File: src/rtl/transaction_rr_arbiter.sv
// Transaction-layer arbiter/router: pops one word per cycle from NUM_CH input FIFOs and routes it by destination field.
// Define ARB_ROUND_ROBIN_EN for round-robin grant; otherwise the grant is fixed priority with the lowest index first.
module transaction_rr_arbiter #(
   parameter int NUM_CH    = 4,
   parameter int WORD_SIZE = 10,
   parameter int DEST_W    = $clog2(NUM_CH)
) (
   input  logic                        clk,
   input  logic                        reset,
   input  logic                        enable,
   input  logic [NUM_CH-1:0]           in_empty,
   input  logic [NUM_CH*WORD_SIZE-1:0] in_data,
   input  logic [NUM_CH-1:0]           out_almost_full,
   output logic [NUM_CH-1:0]           in_pop,
   output logic [NUM_CH-1:0]           out_push,
   output logic [WORD_SIZE-1:0]        out_data,
   output logic [DEST_W-1:0]           grant_idx,
   output logic                        busy
);

   logic [NUM_CH-1:0]    eligible;
   logic                 issue_ok;
   logic                 grant_found;
   logic [DEST_W-1:0]    grant_sel;
   logic [NUM_CH-1:0]    pop_vec;
   logic                 s1_valid;
   logic [DEST_W-1:0]    s1_idx;
   logic [WORD_SIZE-1:0] s1_word;
   logic [NUM_CH-1:0]    push_vec;

   // A channel popped at the last edge is locked out: its empty flag has not caught up yet.
   assign eligible = ~in_empty & ~in_pop;
   assign issue_ok = enable & ~(|out_almost_full);

`ifdef ARB_ROUND_ROBIN_EN
   logic [DEST_W-1:0] rr_ptr;
   logic [DEST_W-1:0] cand;

   // Power-of-two channel count lets the DEST_W-bit add wrap past NUM_CH-1 back to 0.
   always_comb begin
      grant_found = 1'b0;
      grant_sel   = '0;
      cand        = '0;
      for (int j = 0; j < NUM_CH; j++) begin
         cand = rr_ptr + DEST_W'(j);
         if (!grant_found && eligible[cand]) begin
            grant_found = 1'b1;
            grant_sel   = cand;
         end
      end
   end
`else
   // NOTE: every signal assigned in always_comb gets a default first, otherwise a latch is inferred.
   always_comb begin
      grant_found = 1'b0;
      grant_sel   = '0;
      for (int j = NUM_CH - 1; j >= 0; j--) begin
         if (eligible[j]) begin
            grant_found = 1'b1;
            grant_sel   = DEST_W'(j);
         end
      end
   end
`endif

   always_comb begin
      pop_vec            = '0;
      pop_vec[grant_sel] = 1'b1;
   end

   always_comb begin
      s1_word = '0;
      for (int i = 0; i < NUM_CH; i++) begin
         if (s1_idx == DEST_W'(i)) s1_word = in_data[i*WORD_SIZE +: WORD_SIZE];
      end
   end

   always_comb begin
      push_vec                                   = '0;
      push_vec[s1_word[WORD_SIZE-1 -: DEST_W]]   = 1'b1;
   end

   // NOTE: sequential state uses non-blocking assignments so every register samples pre-edge values.
   always_ff @(posedge clk) begin
      if (reset) begin
         in_pop    <= '0;
         grant_idx <= '0;
         s1_valid  <= 1'b0;
         s1_idx    <= '0;
         out_push  <= '0;
         out_data  <= '0;
`ifdef ARB_ROUND_ROBIN_EN
         rr_ptr    <= '0;
`endif
      end else begin
         in_pop <= '0;
         if (issue_ok && grant_found) begin
            in_pop    <= pop_vec;
            grant_idx <= grant_sel;
`ifdef ARB_ROUND_ROBIN_EN
            rr_ptr    <= grant_sel + DEST_W'(1);
`endif
         end
         // S1: the FIFO presents the popped word during the following cycle.
         s1_valid <= |in_pop;
         s1_idx   <= grant_idx;
         out_push <= '0;
         if (s1_valid) begin
            out_data <= s1_word;
            out_push <= push_vec;
         end
      end
   end

   assign busy = (|in_pop) | s1_valid | (|out_push);

endmodule

File: config.mk
export PLATFORM = asap7
export DESIGN_NAME = transaction_rr_arbiter
export DESIGN_NICKNAME = d
export VERILOG_FILES = /design/src/rtl/transaction_rr_arbiter.sv
export SDC_FILE = /design/constraint.sdc
export NUM_CORES = 1
export LEC_CHECK = 0
export BUFFER_PORTS_ARGS = -buffer_cell BUFx2_ASAP7_75t_R
export CORE_ASPECT_RATIO = 2
export CORE_MARGIN = 1
export CORE_UTILIZATION = 50
export CORNER = WC
export DETAILED_ROUTE_END_ITERATION = 8
export PLACE_DENSITY = 0.88
export SLEW_MARGIN = 10
export SYNTH_ARGS = -nofsm -noshare
export SYNTH_HDL_FRONTEND = slang
export SYNTH_SLANG_ARGS = --single-unit
File: constraint.sdc
# times in ps, capacitances in fF
create_clock -name clk -period 730 [get_ports clk]
set_input_delay 146 -clock clk [delete_from_list [all_inputs] [get_ports clk]]
set_output_delay 146 -clock clk [all_outputs]
set_load 1 [all_outputs]
File: asap7_excerpts/config.mk
# Excerpt of asap7/config.mk
# The design's config.mk overrides what is set with ?=.
export DONT_USE_CELLS          = *x1p*_ASAP7* *xp*_ASAP7*
export DONT_USE_CELLS          += SDF* ICG*
export MIN_ROUTING_LAYER       ?= M2
export MIN_CLK_ROUTING_LAYER   ?= M4
export MAX_ROUTING_LAYER       ?= M7
File: asap7_excerpts/tech.lef
# Excerpt of asap7/lef/asap7_tech_1x_201209.lef
LAYER M1
  TYPE ROUTING ;
  DIRECTION VERTICAL ;
  PITCH 0.036 ;
  WIDTH 0.018 ;
END M1
LAYER M2
  TYPE ROUTING ;
  DIRECTION HORIZONTAL ;
  WIDTH 0.018 ;
  PITCH 0.045 0.036 ;
END M2
LAYER M3
  TYPE ROUTING ;
  DIRECTION VERTICAL ;
  PITCH 0.036 ;
  WIDTH 0.018 ;
END M3
LAYER M4
  TYPE ROUTING ;
  DIRECTION HORIZONTAL ;
  PITCH 0.048 ;
  WIDTH 0.024 ;
END M4
LAYER M5
  TYPE ROUTING ;
  DIRECTION VERTICAL ;
  PITCH 0.048 ;
  WIDTH 0.024 ;
END M5
LAYER M6
  TYPE ROUTING ;
  DIRECTION HORIZONTAL ;
  PITCH 0.064 ;
  WIDTH 0.032 ;
END M6
LAYER M7
  TYPE ROUTING ;
  DIRECTION VERTICAL ;
  PITCH 0.064 ;
  WIDTH 0.032 ;
  TYPE ROUTING ;
  DIRECTION VERTICAL ;
END M7
# Excerpt of asap7/lef/asap7sc7p5t_28_R_1x_220121a.lef
SITE asap7sc7p5t
  CLASS CORE ;
  SIZE 0.054 BY 0.270 ;
END asap7sc7p5t
File: asap7_excerpts/setRC.tcl
# Excerpt of asap7/setRC.tcl
# kohm/um and fF/um, for estimates until the routed wires are extracted.
set_layer_rc -layer M2 -resistance 4.62311E-02 -capacitance 1.84542E-01
set_layer_rc -layer M3 -resistance 3.63251E-02 -capacitance 1.53955E-01
set_layer_rc -layer M4 -resistance 2.03083E-02 -capacitance 1.89434E-01
set_layer_rc -layer M5 -resistance 1.93005E-02 -capacitance 1.71593E-01
set_layer_rc -layer M6 -resistance 1.18619E-02 -capacitance 1.76146E-01
set_layer_rc -layer M7 -resistance 1.25311E-02 -capacitance 1.47030E-01
set_wire_rc -signal -resistance 3.23151E-02 -capacitance 1.73323E-01
set_wire_rc -clock -resistance 5.13971E-02 -capacitance 1.44549E-01
File: asap7_excerpts/cells.lib
/* Parts of the Liberty data used for synthesis and timing (excerpt, values as in the source). It
   holds, for a selection of cell families, the type with the most instances after synthesis of the
   first run. It also covers part of the worst setup path after synthesis of the first run. Some of
   that path's arcs have their delay table, in full. The other tables are samples, cut to their
   first index points. All files have the units and conditions of the first. Other cells, attributes
   and tables are omitted. */
/* asap7/lib/NLDM/asap7sc7p5t_INVBUF_RVT_SS_nldm_220122.lib.gz */
library (asap7sc7p5t_INVBUF_RVT_SS_nldm_211120) {
  delay_model : table_lookup;
  capacitive_load_unit (1,ff);
  leakage_power_unit : "1pW";
  time_unit : "1ps";
  voltage_unit : "1V";
  nom_temperature : 100;
  nom_voltage : 0.63;
  operating_conditions (PVT_0P63V_100C) {
    process : 1;
    temperature : 100;
    voltage : 0.63;
  }
  cell (INVx1_ASAP7_75t_R) {
    area : 0.04374;
    leakage_power () {
      value : 707.158;
    }
    pin (Y) {
      direction : output;
      function : "!A";
    }
    pin (A) {
      direction : input;
      capacitance : 0.578766;
      rise_capacitance : 0.578766;
      fall_capacitance : 0.578112;
    }
  }
}
/* asap7/lib/NLDM/asap7sc7p5t_SEQ_RVT_SS_nldm_220123.lib */
library (asap7sc7p5t_SEQ_RVT_SS_nldm_220123) {
  lu_table_template (delay_template_7x7) {
    variable_1 : input_net_transition;
    variable_2 : total_output_net_capacitance;
  }
  power_lut_template (passive_power_template_7x1) {
    variable_1 : input_transition_time;
  }
  cell (DFFHQNx1_ASAP7_75t_R) {
    area : 0.2916;
    leakage_power () {
      value : 3148.24;
    }
    pin (QN) {
      direction : output;
      function : "IQN";
      timing () {
        related_pin : "CLK";
        timing_sense : non_unate;
        timing_type : rising_edge;
        cell_rise (delay_template_7x7) {
          index_1 ("5, 10, 20, 40, 80, 160, 320");
          index_2 ("0.72, 1.44, 2.88, 5.76, 11.52, 23.04, 46.08");
          values ( \
            "68.8935, 76.5347, 89.0468, 110.158, 148.157, 222.098, 369.315", \
            "70.7005, 78.3365, 90.8545, 111.962, 149.964, 223.905, 371.122", \
            "74.3807, 82.0118, 94.5251, 115.641, 153.635, 227.579, 374.803", \
            "81.1795, 88.81, 101.323, 122.435, 160.434, 234.392, 381.591", \
            "91.51, 99.1698, 111.686, 132.8, 170.79, 244.732, 391.961", \
            "106.218, 113.873, 126.389, 147.51, 185.513, 259.439, 406.666", \
            "126.752, 134.408, 146.944, 168.06, 206.058, 280.033, 427.459" \
          );
        }
      }
    }
    pin (CLK) {
      direction : input;
      capacitance : 0.446638;
      rise_capacitance : 0.446567;
      fall_capacitance : 0.446638;
      internal_power () {
        when : "(!D * !QN)";
        fall_power (passive_power_template_7x1) {
          index_1 ("5, 10");
          values ( \
            "0.451302, 0.449199" \
          );
        }
      }
    }
    pin (D) {
      direction : input;
      capacitance : 0.524726;
      rise_capacitance : 0.524726;
      fall_capacitance : 0.518657;
    }
    ff (IQN,IQNN) {
      clocked_on : "CLK";
      next_state : "!D";
    }
  }
}
/* asap7/lib/NLDM/asap7sc7p5t_SIMPLE_RVT_SS_nldm_211120.lib.gz */
library (asap7sc7p5t_SIMPLE_RVT_SS_nldm_211120) {
  lu_table_template (delay_template_7x7_x1) {
    variable_1 : input_net_transition;
    variable_2 : total_output_net_capacitance;
  }
  cell (NAND2x1_ASAP7_75t_R) {
    area : 0.08748;
    leakage_power () {
      value : 1019.9;
    }
    pin (Y) {
      direction : output;
      function : "(!A) + (!B)";
      timing () {
        related_pin : "B";
        timing_sense : negative_unate;
        timing_type : combinational;
        cell_fall (delay_template_7x7_x1) {
          index_1 ("5, 10, 20, 40, 80, 160, 320");
          index_2 ("0.72, 1.44, 2.88, 5.76, 11.52, 23.04, 46.08");
          values ( \
            "9.04854, 12.295, 18.7377, 31.3295, 56.5121, 106.926, 207.685", \
            "10.6959, 13.9157, 20.2713, 32.9274, 58.1465, 108.504, 209.284", \
            "13.6523, 17.3212, 23.6727, 36.3268, 61.5266, 111.892, 212.49", \
            "17.6222, 22.6604, 30.5918, 43.5317, 68.4885, 118.522, 219.377", \
            "22.5577, 29.4689, 40.4363, 56.6554, 82.4762, 132.469, 232.882", \
            "28.3729, 38.0318, 53.0942, 75.6394, 108.877, 159.779, 261.03", \
            "34.65, 47.8183, 68.7592, 99.8869, 144.873, 213.552, 318.866" \
          );
        }
      }
    }
    pin (A) {
      direction : input;
      capacitance : 0.924899;
      rise_capacitance : 0.924899;
      fall_capacitance : 0.89242;
    }
    pin (B) {
      direction : input;
      capacitance : 0.924444;
      rise_capacitance : 0.924352;
      fall_capacitance : 0.924444;
    }
  }
}
Word level (Yosys, flattened, before mapping)
Cells that the tools add are included.
Storage, ports and cells
  output and inout port bits: 21
  bits in registers: 23
  bits of input ports: 51
  word-level logic and storage cells: 47
Cells by class
  bitwise logic cells: 9
  eq/ne operators: 3
  reduce and logical (&&, ||, !) cells: 9
  magnitude comparators: 4
  muxes and demuxes: 16
Operators by type and width (number)
  2-to-1 mux 10 bit: 4
  OR reduction 4 bit: 3
  2-to-1 mux 2 bit: 4
  inverter 4 bit: 2
  < comparator 2 x 3 -> 1 bit (second input constant): 2
  2-to-1 mux 1 bit: 6
  AND 4 bit: 1
  demux 1 bit (select 2 bit): 2
  equality test 2 bit (second input constant): 2
  greater-or-equal comparator 2 x 1 -> 1 bit (second input constant): 2
  OR reduction 2 bit: 2
  logical AND 1 bit: 3
  inverter 1 bit: 3
  equality test 2 x 1 -> 1 bit (second input constant): 1
  zero test 2 bit: 1
  bitwise OR 1 bit: 2
  AND 1 bit: 1

Depth between registers and ports, before layout
Gate-level depths: netlist of the first run.
  word-level depth: 10
  mapped depth: 7
  gate-level depth less buffers: 5

Worst setup path before layout of the first run
Ideal clock, no wire load.
  path type: register -> output
  start: register in_pop[0]
  end: output busy
  cell stages (with the launch flop): 4
  setup slack: 347.4 ps
  arrival time: 236.6 ps
  data required time: 584.0 ps
  path buffers: 0
  path through: DFFHQNx1 AND4x1 AND5x1 NAND2x1
Between the ends
  cells in the longest elaborated chain, start to end: 3
RTL lines
  start, declared: RTL line 14  | output logic [NUM_CH-1:0] in_pop,
  start signal, assigned: RTL line 98  | in_pop <= pop_vec;
  OR reduction 4 bit: RTL line 115  | assign busy = (|in_pop) | s1_valid | (|out_push);
  bitwise OR 1 bit (2 in series): RTL line 115
  end, declared: RTL line 18  | output logic busy
No other way between the ends.

Worst setup path in the final report of the first run
Same ends and word-level chain as after synthesis.

The excerpt's cells in the synthesized netlist of the first run
Cells by type
  INVx1: number 48, area 2.100 sq um
  DFFHQNx1: number 23, area 6.707 sq um
  NAND2x1: number 14, area 1.225 sq um
  other types (25): number 82, area 9.171 sq um
  total: number 167, area 19.202 sq um

Worst setup path after synthesis of the first run, arc by arc
Ideal clock, no wire load.
Start of the path
  path type: register -> output
  clock arrival at the launching flip-flop: 0.0 ps
Arc by arc
  DFFHQNx1: timing arc CLK->QN, edges rise->rise, input slew 0.0 ps, load capacitance 3.59 fF, cell delay 92.5 ps, arrival at the output 92.5 ps
  AND4x1: timing arc A->Y, edges rise->rise, input slew 68.3 ps, load capacitance 1.43 fF, cell delay 61.7 ps, arrival at the output 154.2 ps
  AND5x1: timing arc E->Y, edges rise->rise, input slew 33.9 ps, load capacitance 0.92 fF, cell delay 65.4 ps, arrival at the output 219.5 ps
  NAND2x1: timing arc B->Y, edges rise->fall, input slew 28.8 ps, load capacitance 1.00 fF, cell delay 17.1 ps, arrival at the output 236.6 ps
End of the path
  arrival time: 236.6 ps
  data required time: 584.0 ps
  setup slack: 347.4 ps

==> results of run 1 <==
[state kept, by name, indices dropped and copies added, names as in the netlist]
name and cells:
grant_idx 2, s1_idx 2, s1_valid 1, out_push 4, out_data 10, in_pop 4
[critical path: cells and delay by family (launching register included)]
family                 cells  cell delay (ps)
flip-flops                 1              113
AND/OR/NAND/NOR            3              148
buffers and inverters      1               30
[path summary, 6_finish.rpt]
path                            slack (ps)  cells after the start           to    startpoint
worst max-delay path                   222                      4         busy     in_pop[0]
worst min-delay path                    85                      1    s1_idx[1]  grant_idx[1]
worst max register to register         328                      5  out_data[8]     s1_idx[1]
worst min register to register          85                      1    s1_idx[1]  grant_idx[1]
[logic make-up after synthesis]
group                  share of synthesized area
buffers and inverters                      0.185
AND/OR/NAND/NOR                            0.229
AO/OA/AOI/OAI                              0.237
flip-flops                                 0.349
[power by group]
part	internal [mW]	total [mW]	leakage, nW	switching [mW]
combinational	0.00474	0.00821	255	0.00321
clock	0.00435	0.0127	3.77	0.00834
sequential	0.0294	0.0297	58.1	0.000237
[metal layers]
layer  GRT usage  wire length, µm  vias up
M6             0                0        0
M3         0.142              177       92
M1             -                -      657
M2         0.138              140      746
M4        0.0315               37       39
M7             0                0        -
M5        0.0383               28        0
[cell type report]
cell class,count,area (µm²)
Clock buffer,4,0.292
Fill cell,229,12.2
Inverter,49,2.16
Multi-Input combinational cell,82,8.94
Sequential cell,23,6.72
Tap cell,64,1.87
Timing Repair Buffer,71,5.18
[synth_stat cells, drive strengths merged]
cell    number
AOI22        2
OR3          3
OA211       13
AND4         3
NOR2        10
INV         49
OR5          1
AOI21        1
AND5         1
OA21         1
AO32         7
AO21         6
BUF         13
OAI21        1
OA22         7
OR2          3
DFFHQN      23
NAND2       16
AND2         1
AND3         6
[stage by stage]
| step | util | setup WS, ps | hold WS [ps] | power (mW) | std cells |
|---|---|---|---|---|---|
| after floorplan | - | 347 | 87.0 | 0.0352 | 167 |
| after global placement | 0.666 | 313 | 92.4 | 0.0390 | 289 |
| after detailed placement | 0.666 | 311 | 90.8 | 0.0392 | 289 |
| after CTS | 0.674 | 221 | 86.6 | 0.0508 | 293 |
| after global routing | 0.674 | 206 | 87.0 | 0.0521 | 293 |
| final | 0.674 | 222 | 85.4 | 0.0506 | 293 |
==> results.md, run 1 <==
* Vias in the first global route at ~1600
* NumNets Final at around 280
* Htree depth at 1
* Maximum capacitance violations at 0
* DR iter-0 viols at 19
* DR vias at roughly 1500
* Register bit total from synthesis at 23
* Overall routed net length at 384 µm
* Reg clk slew, reported paths at 57 ps
* Postcts setup bufs at 0
* Slowest stage delay, CP at roughly 110 ps
* Minimum clock period at around 500 ps
* Final Hold Vio Count at 0
* Syn_area_per_cell at between 0.1 and 0.15 µm²
* CTS Hold Bufs at 0
* Yosys Warn Count at 1
* DRC at 0
* Later-pin clock latency in the skew report at just over 70 ps
* Share of layout cells above drive strength 1 at 0.480
* Max-slew violation count at 0
* Root buf cell: BUFx2
* Pwr dens at 2010 nW/µm²
* Die span in y at around 11 µm
* Ranking of synthesized cells by area: DFFHQNx1, INVx1, OA211x2
* CTS tree: done
* Vias/cell at about 5.2
* Synth top area share at 0.349
* DR pass1 iterations at 2
* CP max stage cell: DFFHQNx1
* Routability cong. at between 0.5 and 0.6
* CP cell instances: AND4x1 > AND5x1 > NAND2x1 > BUFx2
* Fin area at 25.2 µm²
* Fmax at a little under 2 GHz
* DP Area at roughly 25 µm²
* Cts repair resizes at 0
* Area Growth Syn to Fin at 31.0%
* Post-route antenna net violation count at 0
* Die area at just under 70 µm²
* Count of buffers from port buffering at 71
* Crit Path Category: reg2out
* Largest net degree at the start of global routing at 29
* Most common cell after layout, fill and taps aside: BUFx2
* First-pass GRT wire length at around 640 µm
* Avg WL per Cell at roughly 1.3 µm
* Leakage power total at ~320 nW
* Row cnt at 32
* Initial Util at 0.514
* Worst EP arrival at roughly 360 ps
* Inserted Clock Buffers at 3
* Status: complete, no violations
* Final Cycle Share at 0.697
* Synthesized cell area at roughly 19 µm²
* Syn Nets at between 200 and 250
* GRT Util Overall at 0.0713
* Critical Path Sink Type: output port
* Commonest non-fill, non-tap cells in the layout: BUFx2, INVx1, DFFHQNx1, NAND2x1, OA211x2
* Worst Path Required at around 580 ps
* Cell taking the most area after synthesis: DFFHQNx1
* CP Max Fanout at 5
* I/O pins at 72
* Post-synthesis sequential area ratio at 0.349
* Actual slew at the worst max-slew pin at between 150 and 200 ps
* Clock Skew at about 5.9 ps
* Count of cell types in the netlist at 28
* Die width at around 6.4 µm
* Syn Inst Count at between 150 and 200
* RSZ-0062 raised after global routing: false
* DP HPWL at 329 µm
* Antenna Cells at 0
* Slew HR at 0.413
* Sink Count at 23
* Startpoint types: flip-flop
* Final setup violation count at 0
* Gr ovfl total at 0
* Peak supply drop at between 0.8 and 0.9 mV
* Core ar. at approximately 37 µm²
* Min-Delay Path Class: reg2reg
* Setup TNS at 0 ps
* Clock tree buffer depth at 2
Power figures use the tool's default switching activity.
==> run 2, diff against run 1 <==
--- a/config.mk
+++ b/config.mk
@@ -5,13 +5,14 @@
 export SDC_FILE = /design/constraint.sdc
 export NUM_CORES = 1
 export LEC_CHECK = 0
+export ABC_AREA = 1
 export BUFFER_PORTS_ARGS = -buffer_cell BUFx2_ASAP7_75t_R
 export CORE_ASPECT_RATIO = 2
 export CORE_MARGIN = 1
-export CORE_UTILIZATION = 50
+export CORE_UTILIZATION = 43
 export CORNER = WC
 export DETAILED_ROUTE_END_ITERATION = 8
-export PLACE_DENSITY = 0.88
+export PLACE_DENSITY = 0.8
 export SLEW_MARGIN = 10
 export SYNTH_ARGS = -nofsm -noshare
 export SYNTH_HDL_FRONTEND = slang
==> constraint.sdc (replaced) <==
# times in ps, capacitances in fF
create_clock -name clk -period 460 [get_ports clk]
set_input_delay 92 -clock clk [delete_from_list [all_inputs] [get_ports clk]]
set_output_delay 92 -clock clk [all_outputs]
set_load 1 [all_outputs]
==> run 2 against run 1 <==
Sequential power up 58%; wire length up 15%; setup slack worse by 160 ps; global-route usage about the same; final area up 11%; area after synthesis up 4.7%; count of clock-buffer cells in the layout unchanged; die area up 16%; first-iteration DRC count down 32%; sequential share of layout area down 2.6 points; sequential cell count unchanged; critical endpoint unchanged.
==> results.md, run 2 <==
* Status: complete, no violations
* Final Hold Vio Count at 0 (unchanged)
* Clock tree buffer depth at 2 (unchanged)
* Post-route antenna net violation count at 0 (unchanged)
* Switching Fraction at 0.219 (-0.0144)
* Worst Path Required at 368 ps (-216 ps)
* Cell taking the most area after synthesis: DFFHQNx1
* Synthesized cell area at 20.1 µm² (+4.7%)
* Final Instance Count excl. Fillers at 315 (+7.5%)
* Final Cycle Share at 0.864
* Slowest stage delay, CP at 115 ps (+2 ps)
* Critical Path Sink Type: output port
* Logic pwr share at 0.146 (-0.016)
* Largest net degree at the start of global routing at 18 (-38%)
* Largest reg by FF count: out_data
* Ranking of synthesized cells by area: DFFHQNx1, NOR2x1, OAI21x1
* Commonest non-fill, non-tap cells in the layout: BUFx2, INVx1, NOR2x1, DFFHQNx1, AO21x1
* Avg WL per Cell at 1.40 µm (+6.8%)
* Leakage power total at 362 nW (+14%)
* Worst Setup SP: in_pop[2]
* Worst EP arrival at 306 ps (-57 ps)
* Syn Nets at 223 (+2.3%)
* CTS tree: done
* Critical register-to-register path startpoint: s1_idx[0]
* Yosys Warn Count at 1 (unchanged)
* Row cnt at 35 (+9.4%)
* Register bit total from synthesis at 23 (unchanged)
* Sequential share of power at 0.477 (-0.110)
* Actual slew at the worst max-slew pin at 113 ps (-74.9 ps)
* DR vias at 1611 (+5.0%)
* Final setup violation count at 0 (unchanged)
* Count of cell types in the netlist at 25 (-11%)
* Count leader, synth: INVx1
* DP HPWL at 396 µm (+20%)
* Clock Skew at 7.72 ps (+1.77 ps)
* Reg2reg setup slack at 106 ps (-222 ps)
* Core ar. at 45.4 µm² (+22%)
* NumNets Final at 297 (+5.7%)
* DRC at 0 (unchanged)
* Ys async rst share at 0 (unchanged)
* Overall routed net length at 441 µm (+15%)
* GRT Util Overall at 0.0717 (+0.000430)
* Share of layout cells above drive strength 1 at 0.396 (-0.0844)
* Die width at 6.84 µm (+7.1%)
* Post-synthesis sequential area ratio at 0.334 (-0.0157)
* Reg clk slew, reported paths at 64 ps (+8 ps)
* Pwr dens at 3530 nW/µm² (+76%)
* Most common cell after layout, fill and taps aside: BUFx2
* Routability cong. at 0.548 (+7.5%)
* Antenna Cells at 0 (unchanged)
* Peak supply drop at 3.15 mV (+270%)
* Inserted Clock Buffers at 3 (unchanged)
* CP max stage cell: DFFHQNx1
* Switching power at 0.0215 mW (+82%)
* Fin area at 27.8 µm² (+11%)
* Die area at 79.8 µm² (+16%)
* Clock Power Share at 0.377 (+0.126)
* Postcts setup bufs at 0 (unchanged)
* Most common flop cell mapped by yosys: DFFHQNx1
* Htree depth at 1 (unchanged)
* I/O pins at 72 (unchanged)
* Min-Delay Path Class: in2reg
* Sink Count at 23 (unchanged)
* WP buf/inv at 1 (unchanged)
* Die span in y at 11.7 µm (+8.4%)
* DP Cell Count at 311 (+7.6%)
* Max-slew violation count at 0 (unchanged)
* DP Area at 27.1 µm² (+9.2%)
* Initial Util at 0.443 (-0.0718)
* Minimum clock period at about 400 ps
* Biggest regs: out_data x10, in_pop x4, out_push x4
* Syn Inst Count at 172 (+3.0%)
* Syn_area_per_cell at 0.117 µm² (+1.7%)
* Count of buffers from port buffering at 71 (unchanged)
* DR iter-0 viols at 13 (-6)
* Later-pin clock latency in the skew report at 74 ps (+3 ps)
* Maximum capacitance violations at 0 (unchanged)
* Fin util at 0.612 (-0.0616)
* Worst hold start: in_empty[1]
* RSZ-0062 raised after global routing: false
* Largest register FFs at 10 (unchanged)
* First-pass GRT wire length at 707 µm (+11%)
* Slew HR at 0.647 (+0.234)
* Root buf cell: BUFx2
* CP top delay family: flip-flops
* Post-synth top cells: INVx1, DFFHQNx1, NOR2x1
* Vias/cell at 5.11 (-2.3%)
* Internal at 0.0763 mW (+98%)
* Vias in the first global route at 1739 (+9.7%)
* Gr ovfl total at 0 (unchanged)
* CP Max Fanout at 4 (-1)
* CP cell instances: AND4x1 > NAND2x1 > BUFx2
* Cts repair resizes at 0 (unchanged)
* Area Growth Syn to Fin at 38.3%
* Setup TNS at 0 ps (unchanged)
* Synth top area share at 0.334 (-0.0157)
* CTS Hold Bufs at 0 (unchanged)
* Startpoint types: flip-flop
* Total power at 0.0981 mW (+94%)
* DR pass1 iterations at 2 (unchanged)
* Crit Path Category: reg2out
* Fmax at approximately 2.5 GHz
==> run 2: changes by cell type in the layout (fill, tap and decap cells not counted), sizes merged, moves of 3 or more <==
cell	previous run	this run
INV	49	39
OAI21	1	13
OR3	3	11
OA22	7	0
AO22	0	11
AO21	6	14
OR2	3	0
AND3	6	2
NOR2	10	31
OA211	13	0
AO32	7	0
==> run 2: final cells by class <==
class	count	area (µm²)
fill	261	17.6
multi-input combinational	107	11.3
timing repair buffer	72	5.25
tap	70	2.04
inverter	39	1.88
sequential	23	6.71
clock buffer	4	0.656
==> run 2: through the flow <==
stage                     setup WS [ps]  hold slack, ps
after global placement              120            82.6
final                              62.5            51.5
after global routing               49.5            46.9
after detailed placement            115            82.6
after floorplan                     139            78.0
after CTS                          59.3            50.5
==> run 2: power by group through the flow <==
stage	sequential (mW)	combinational, mW	clock, mW
5_1_grt	0.0469	0.0151	0.0388
3_5_place_dp	0.0488	0.0144	0
4_1_cts	0.0468	0.0145	0.0376
2_1_floorplan	0.0488	0.00746	0
6_report	0.0468	0.0144	0.0370
3_3_place_gp	0.0488	0.0144	0
==> run 2: logic make-up after synthesis <==
kind of cell / share of synthesized area
compound gates: 0.241
simple gates: 0.320
flops: 0.334
buf+inv: 0.106
==> run 2: final timing paths <==
kind | to | cells after the start
worst min register to register | s1_idx[0] | 1
worst max-delay path | busy | 3
worst max register to register | out_push[0] | 6
worst min-delay path | in_pop[1] | 3
==> run 2: worst reg2reg max path: cells and delay by family (launching register included) <==
family / cells / stage delay, ps
AND/OR/NAND/NOR: 6 / 204
flip-flops: 1 / 132
==> run 2: layer usage <==
metal | wire [µm] | vias up | global-route usage | share of wire
M7 | 0 | - | 0 | 0
M6 | 0 | 0 | 0 | 0
M5 | 45 | 0 | 0.0468 | 0.10
M4 | 59 | 41 | 0.0419 | 0.13
M3 | 215 | 119 | 0.149 | 0.49
M2 | 120 | 757 | 0.112 | 0.27
M1 | - | 694 | - | -
==> run 3, diff against run 2 <==
--- a/config.mk
+++ b/config.mk
@@ -9,10 +9,10 @@
 export BUFFER_PORTS_ARGS = -buffer_cell BUFx2_ASAP7_75t_R
 export CORE_ASPECT_RATIO = 2
 export CORE_MARGIN = 1
-export CORE_UTILIZATION = 43
+export CORE_UTILIZATION = 48
 export CORNER = WC
 export DETAILED_ROUTE_END_ITERATION = 8
-export PLACE_DENSITY = 0.8
+export PLACE_DENSITY = 0.84
 export SLEW_MARGIN = 10
 export SYNTH_ARGS = -nofsm -noshare
 export SYNTH_HDL_FRONTEND = slang
==> constraint.sdc (replaced) <==
# times in ps, capacitances in fF
create_clock -name clk -period 400 [get_ports clk]
set_input_delay 80 -clock clk [delete_from_list [all_inputs] [get_ports clk]]
set_output_delay 80 -clock clk [all_outputs]
set_load 1 [all_outputs]
==> run 3 against run 2 <==
Die area down 8.1%; final area down 1.0%; count of clock-buffer cells in the layout unchanged; clock power down 18%; sequential cell count unchanged; worst hold slack worse by 14 ps; global-route usage up 0.22 points; clock skew down 0.88 ps; non-clock buffer count up 1; wire length down 2.0%.
==> results.md, run 3 (synthesized netlist as in run 2, its figures left out) <==
* Status: complete, no violations
* Critical Path Sink Type: output port
* Sequential share of power at 0.535 (+0.058)
* Cts repair resizes at 0 (unchanged)
* Most common cell after layout, fill and taps aside: BUFx2
* DR vias at 1643 (+2.0%)
* Fin area at 27.5 µm² (-1.0%)
* Worst EP arrival at 299 ps (-6 ps)
* CP Max Fanout at 4 (unchanged)
* Final Cycle Share at 0.948
* CP max stage cell: DFFHQNx1
* Row cnt at 33 (-5.7%)
* Slowest stage delay, CP at 113 ps (-2 ps)
* WP buf/inv at 1 (unchanged)
* DP Area at 27.1 µm² (-0.16%)
* Routability cong. at 0.566 (+3.3%)
* Vias/cell at 5.27 (+3.0%)
* Clock Power Share at 0.302 (-0.075)
* Startpoint types: flip-flop
* GRT Util Overall at 0.0739 (+0.00219)
* Switching Fraction at 0.237 (+0.0185)
* Peak supply drop at 1.79 mV (-43%)
* DP HPWL at 383 µm (-3.3%)
* Final worst slack at 21.0 ps (-41.5 ps)
* CP cell instances: AND4x1 > NAND2x1 > BUFx2
* Post-route antenna net violation count at 0 (unchanged)
* DR iter-0 viols at 25 (+12)
* Minimum clock period at approximately 380 ps
* Biggest regs: out_data x10, in_pop x4, out_push x4
* Die span in y at 11.2 µm (-4.4%)
* DRC at 0 (unchanged)
* Logic pwr share at 0.163 (+0.017)
* Worst Path Required at 320 ps (-48 ps)
* NumNets Final at 298 (+0.34%)
* Max-slew violation count at 0 (unchanged)
* Final setup violation count at 0 (unchanged)
* Actual slew at the worst max-slew pin at 111 ps (-1.92 ps)
* Area Growth Syn to Fin at 36.9%
* Crit Path Category: reg2out
* First-pass GRT wire length at 684 µm (-3.3%)
* Count of buffers from port buffering at 71 (unchanged)
* CTS tree: done
* Core ar. at 40.4 µm² (-11%)
* DR pass1 iterations at 3 (+1)
* Leakage power total at 358 nW (-0.95%)
* Final Hold Vio Count at 0 (unchanged)
* Gr ovfl total at 0 (unchanged)
* Clock tree buffer depth at 2 (unchanged)
* Commonest non-fill, non-tap cells in the layout: BUFx2, INVx1, NOR2x1, DFFHQNx1, AO21x1
* Largest reg by FF count: out_data
* Die width at 6.58 µm (-3.8%)
* Pwr dens at 3650 nW/µm² (+3.5%)
* Dpl ws at 66.7 ps (-48.7 ps)
* Overall routed net length at 432 µm (-2.0%)
* Htree depth at 1 (unchanged)
* Fin util at 0.681 (+0.0689)
* CTS Hold Bufs at 0 (unchanged)
* RSZ-0062 raised after global routing: false
* Initial Util at 0.497 (+0.0548)
* FILL cells at 229 (-12%)
* Setup TNS at 0 ps (unchanged)
* Share of layout cells above drive strength 1 at 0.398 (+0.00246)
* Total power at 0.101 mW (+2.5%)
* Slew HR at 0.653 (+0.00600)
* Postcts setup bufs at 0 (unchanged)
* Sink Count at 23 (unchanged)
* Avg WL per Cell at 1.38 µm (-1.1%)
* Antenna Cells at 0 (unchanged)
* CP top delay family: flip-flops
* Switching power at 0.0239 mW (+11%)
* Largest net degree at the start of global routing at 15 (-3)
* Later-pin clock latency in the skew report at 72 ps (-2 ps)
* Internal at 0.0763 mW (about the same)
* Min-Delay Path Class: in2reg
* Clock Skew at 6.84 ps (-0.883 ps)
* Fmax at 2.64 GHz
* Root buf cell: BUFx2
* Largest register FFs at 10 (unchanged)
* Die area at 73.3 µm² (-8.1%)
* Reg clk slew, reported paths at 61 ps (-3 ps)
* Inserted Clock Buffers at 3 (unchanged)
* I/O pins at 72 (unchanged)
* Maximum capacitance violations at 0 (unchanged)
* Vias in the first global route at 1743 (+0.23%)
-- run 3: cell types whose count changed in the layout (fill, tap and decap cells not counted), sizes merged --
cell | before | now
BUF | 76 | 77
-- run 3: per-layer routing --
metal	vias up	global-route usage	share of wire	routed length, µm
M1	696	-	-	-
M2	804	0.119	0.28	123
M3	107	0.154	0.48	208
M4	36	0.0427	0.14	61
M5	0	0.0441	0.090	39
M6	0	0	0	0
M7	-	0	0	0
-- run 3: layout make-up --
type                       count  area, µm²  area share
tap                           66       1.92      0.0699
sequential                    23       6.71       0.244
timing repair buffer          73       5.32       0.193
multi-input combinational    107       11.3       0.409
inverter                      39       1.88      0.0683
clock buffer                   4      0.423      0.0154
-- run 3: worst paths after layout --
| check | slack (ps) | from | cells past startpoint | end |
|---|---|---|---|---|
| worst max register to register | 58 | s1_idx[1] | 6 | out_push[1] |
| worst min register to register | 83 | grant_idx[0] | 1 | s1_idx[0] |
| worst max-delay path | 21 | in_pop[2] | 3 | busy |
| worst min-delay path | 37 | reset | 2 | grant_idx[0] |
-- run 3: power groups by stage --
stage | clock (mW) | combinational, mW | sequential, mW
2_1_floorplan | 0 | 0.00854 | 0.0561
3_3_place_gp | 0 | 0.0164 | 0.0561
3_5_place_dp | 0 | 0.0164 | 0.0561
4_1_cts | 0.0309 | 0.0165 | 0.0538
5_1_grt | 0.0325 | 0.0171 | 0.0539
6_report | 0.0303 | 0.0164 | 0.0538
-- run 3: stage by stage --
| step | hold WS (ps) | instances |
|---|---|---|
| final | 37.4 | 312 |
| after global routing | 32.6 | 312 |
| after CTS | 37.6 | 312 |
| after detailed placement | 84.8 | 308 |
| after global placement | 82.1 | 308 |
| after floorplan | 78.0 | 172 |
-- run 3: worst register-to-register path, stage by stage, from the launching register on --
cell and delay, ps:
DFFHQNx1 131, INVx3 34, NOR2x2 33, AO22x2 56, NOR2x2 32, INVx4 22, NOR2x2 15
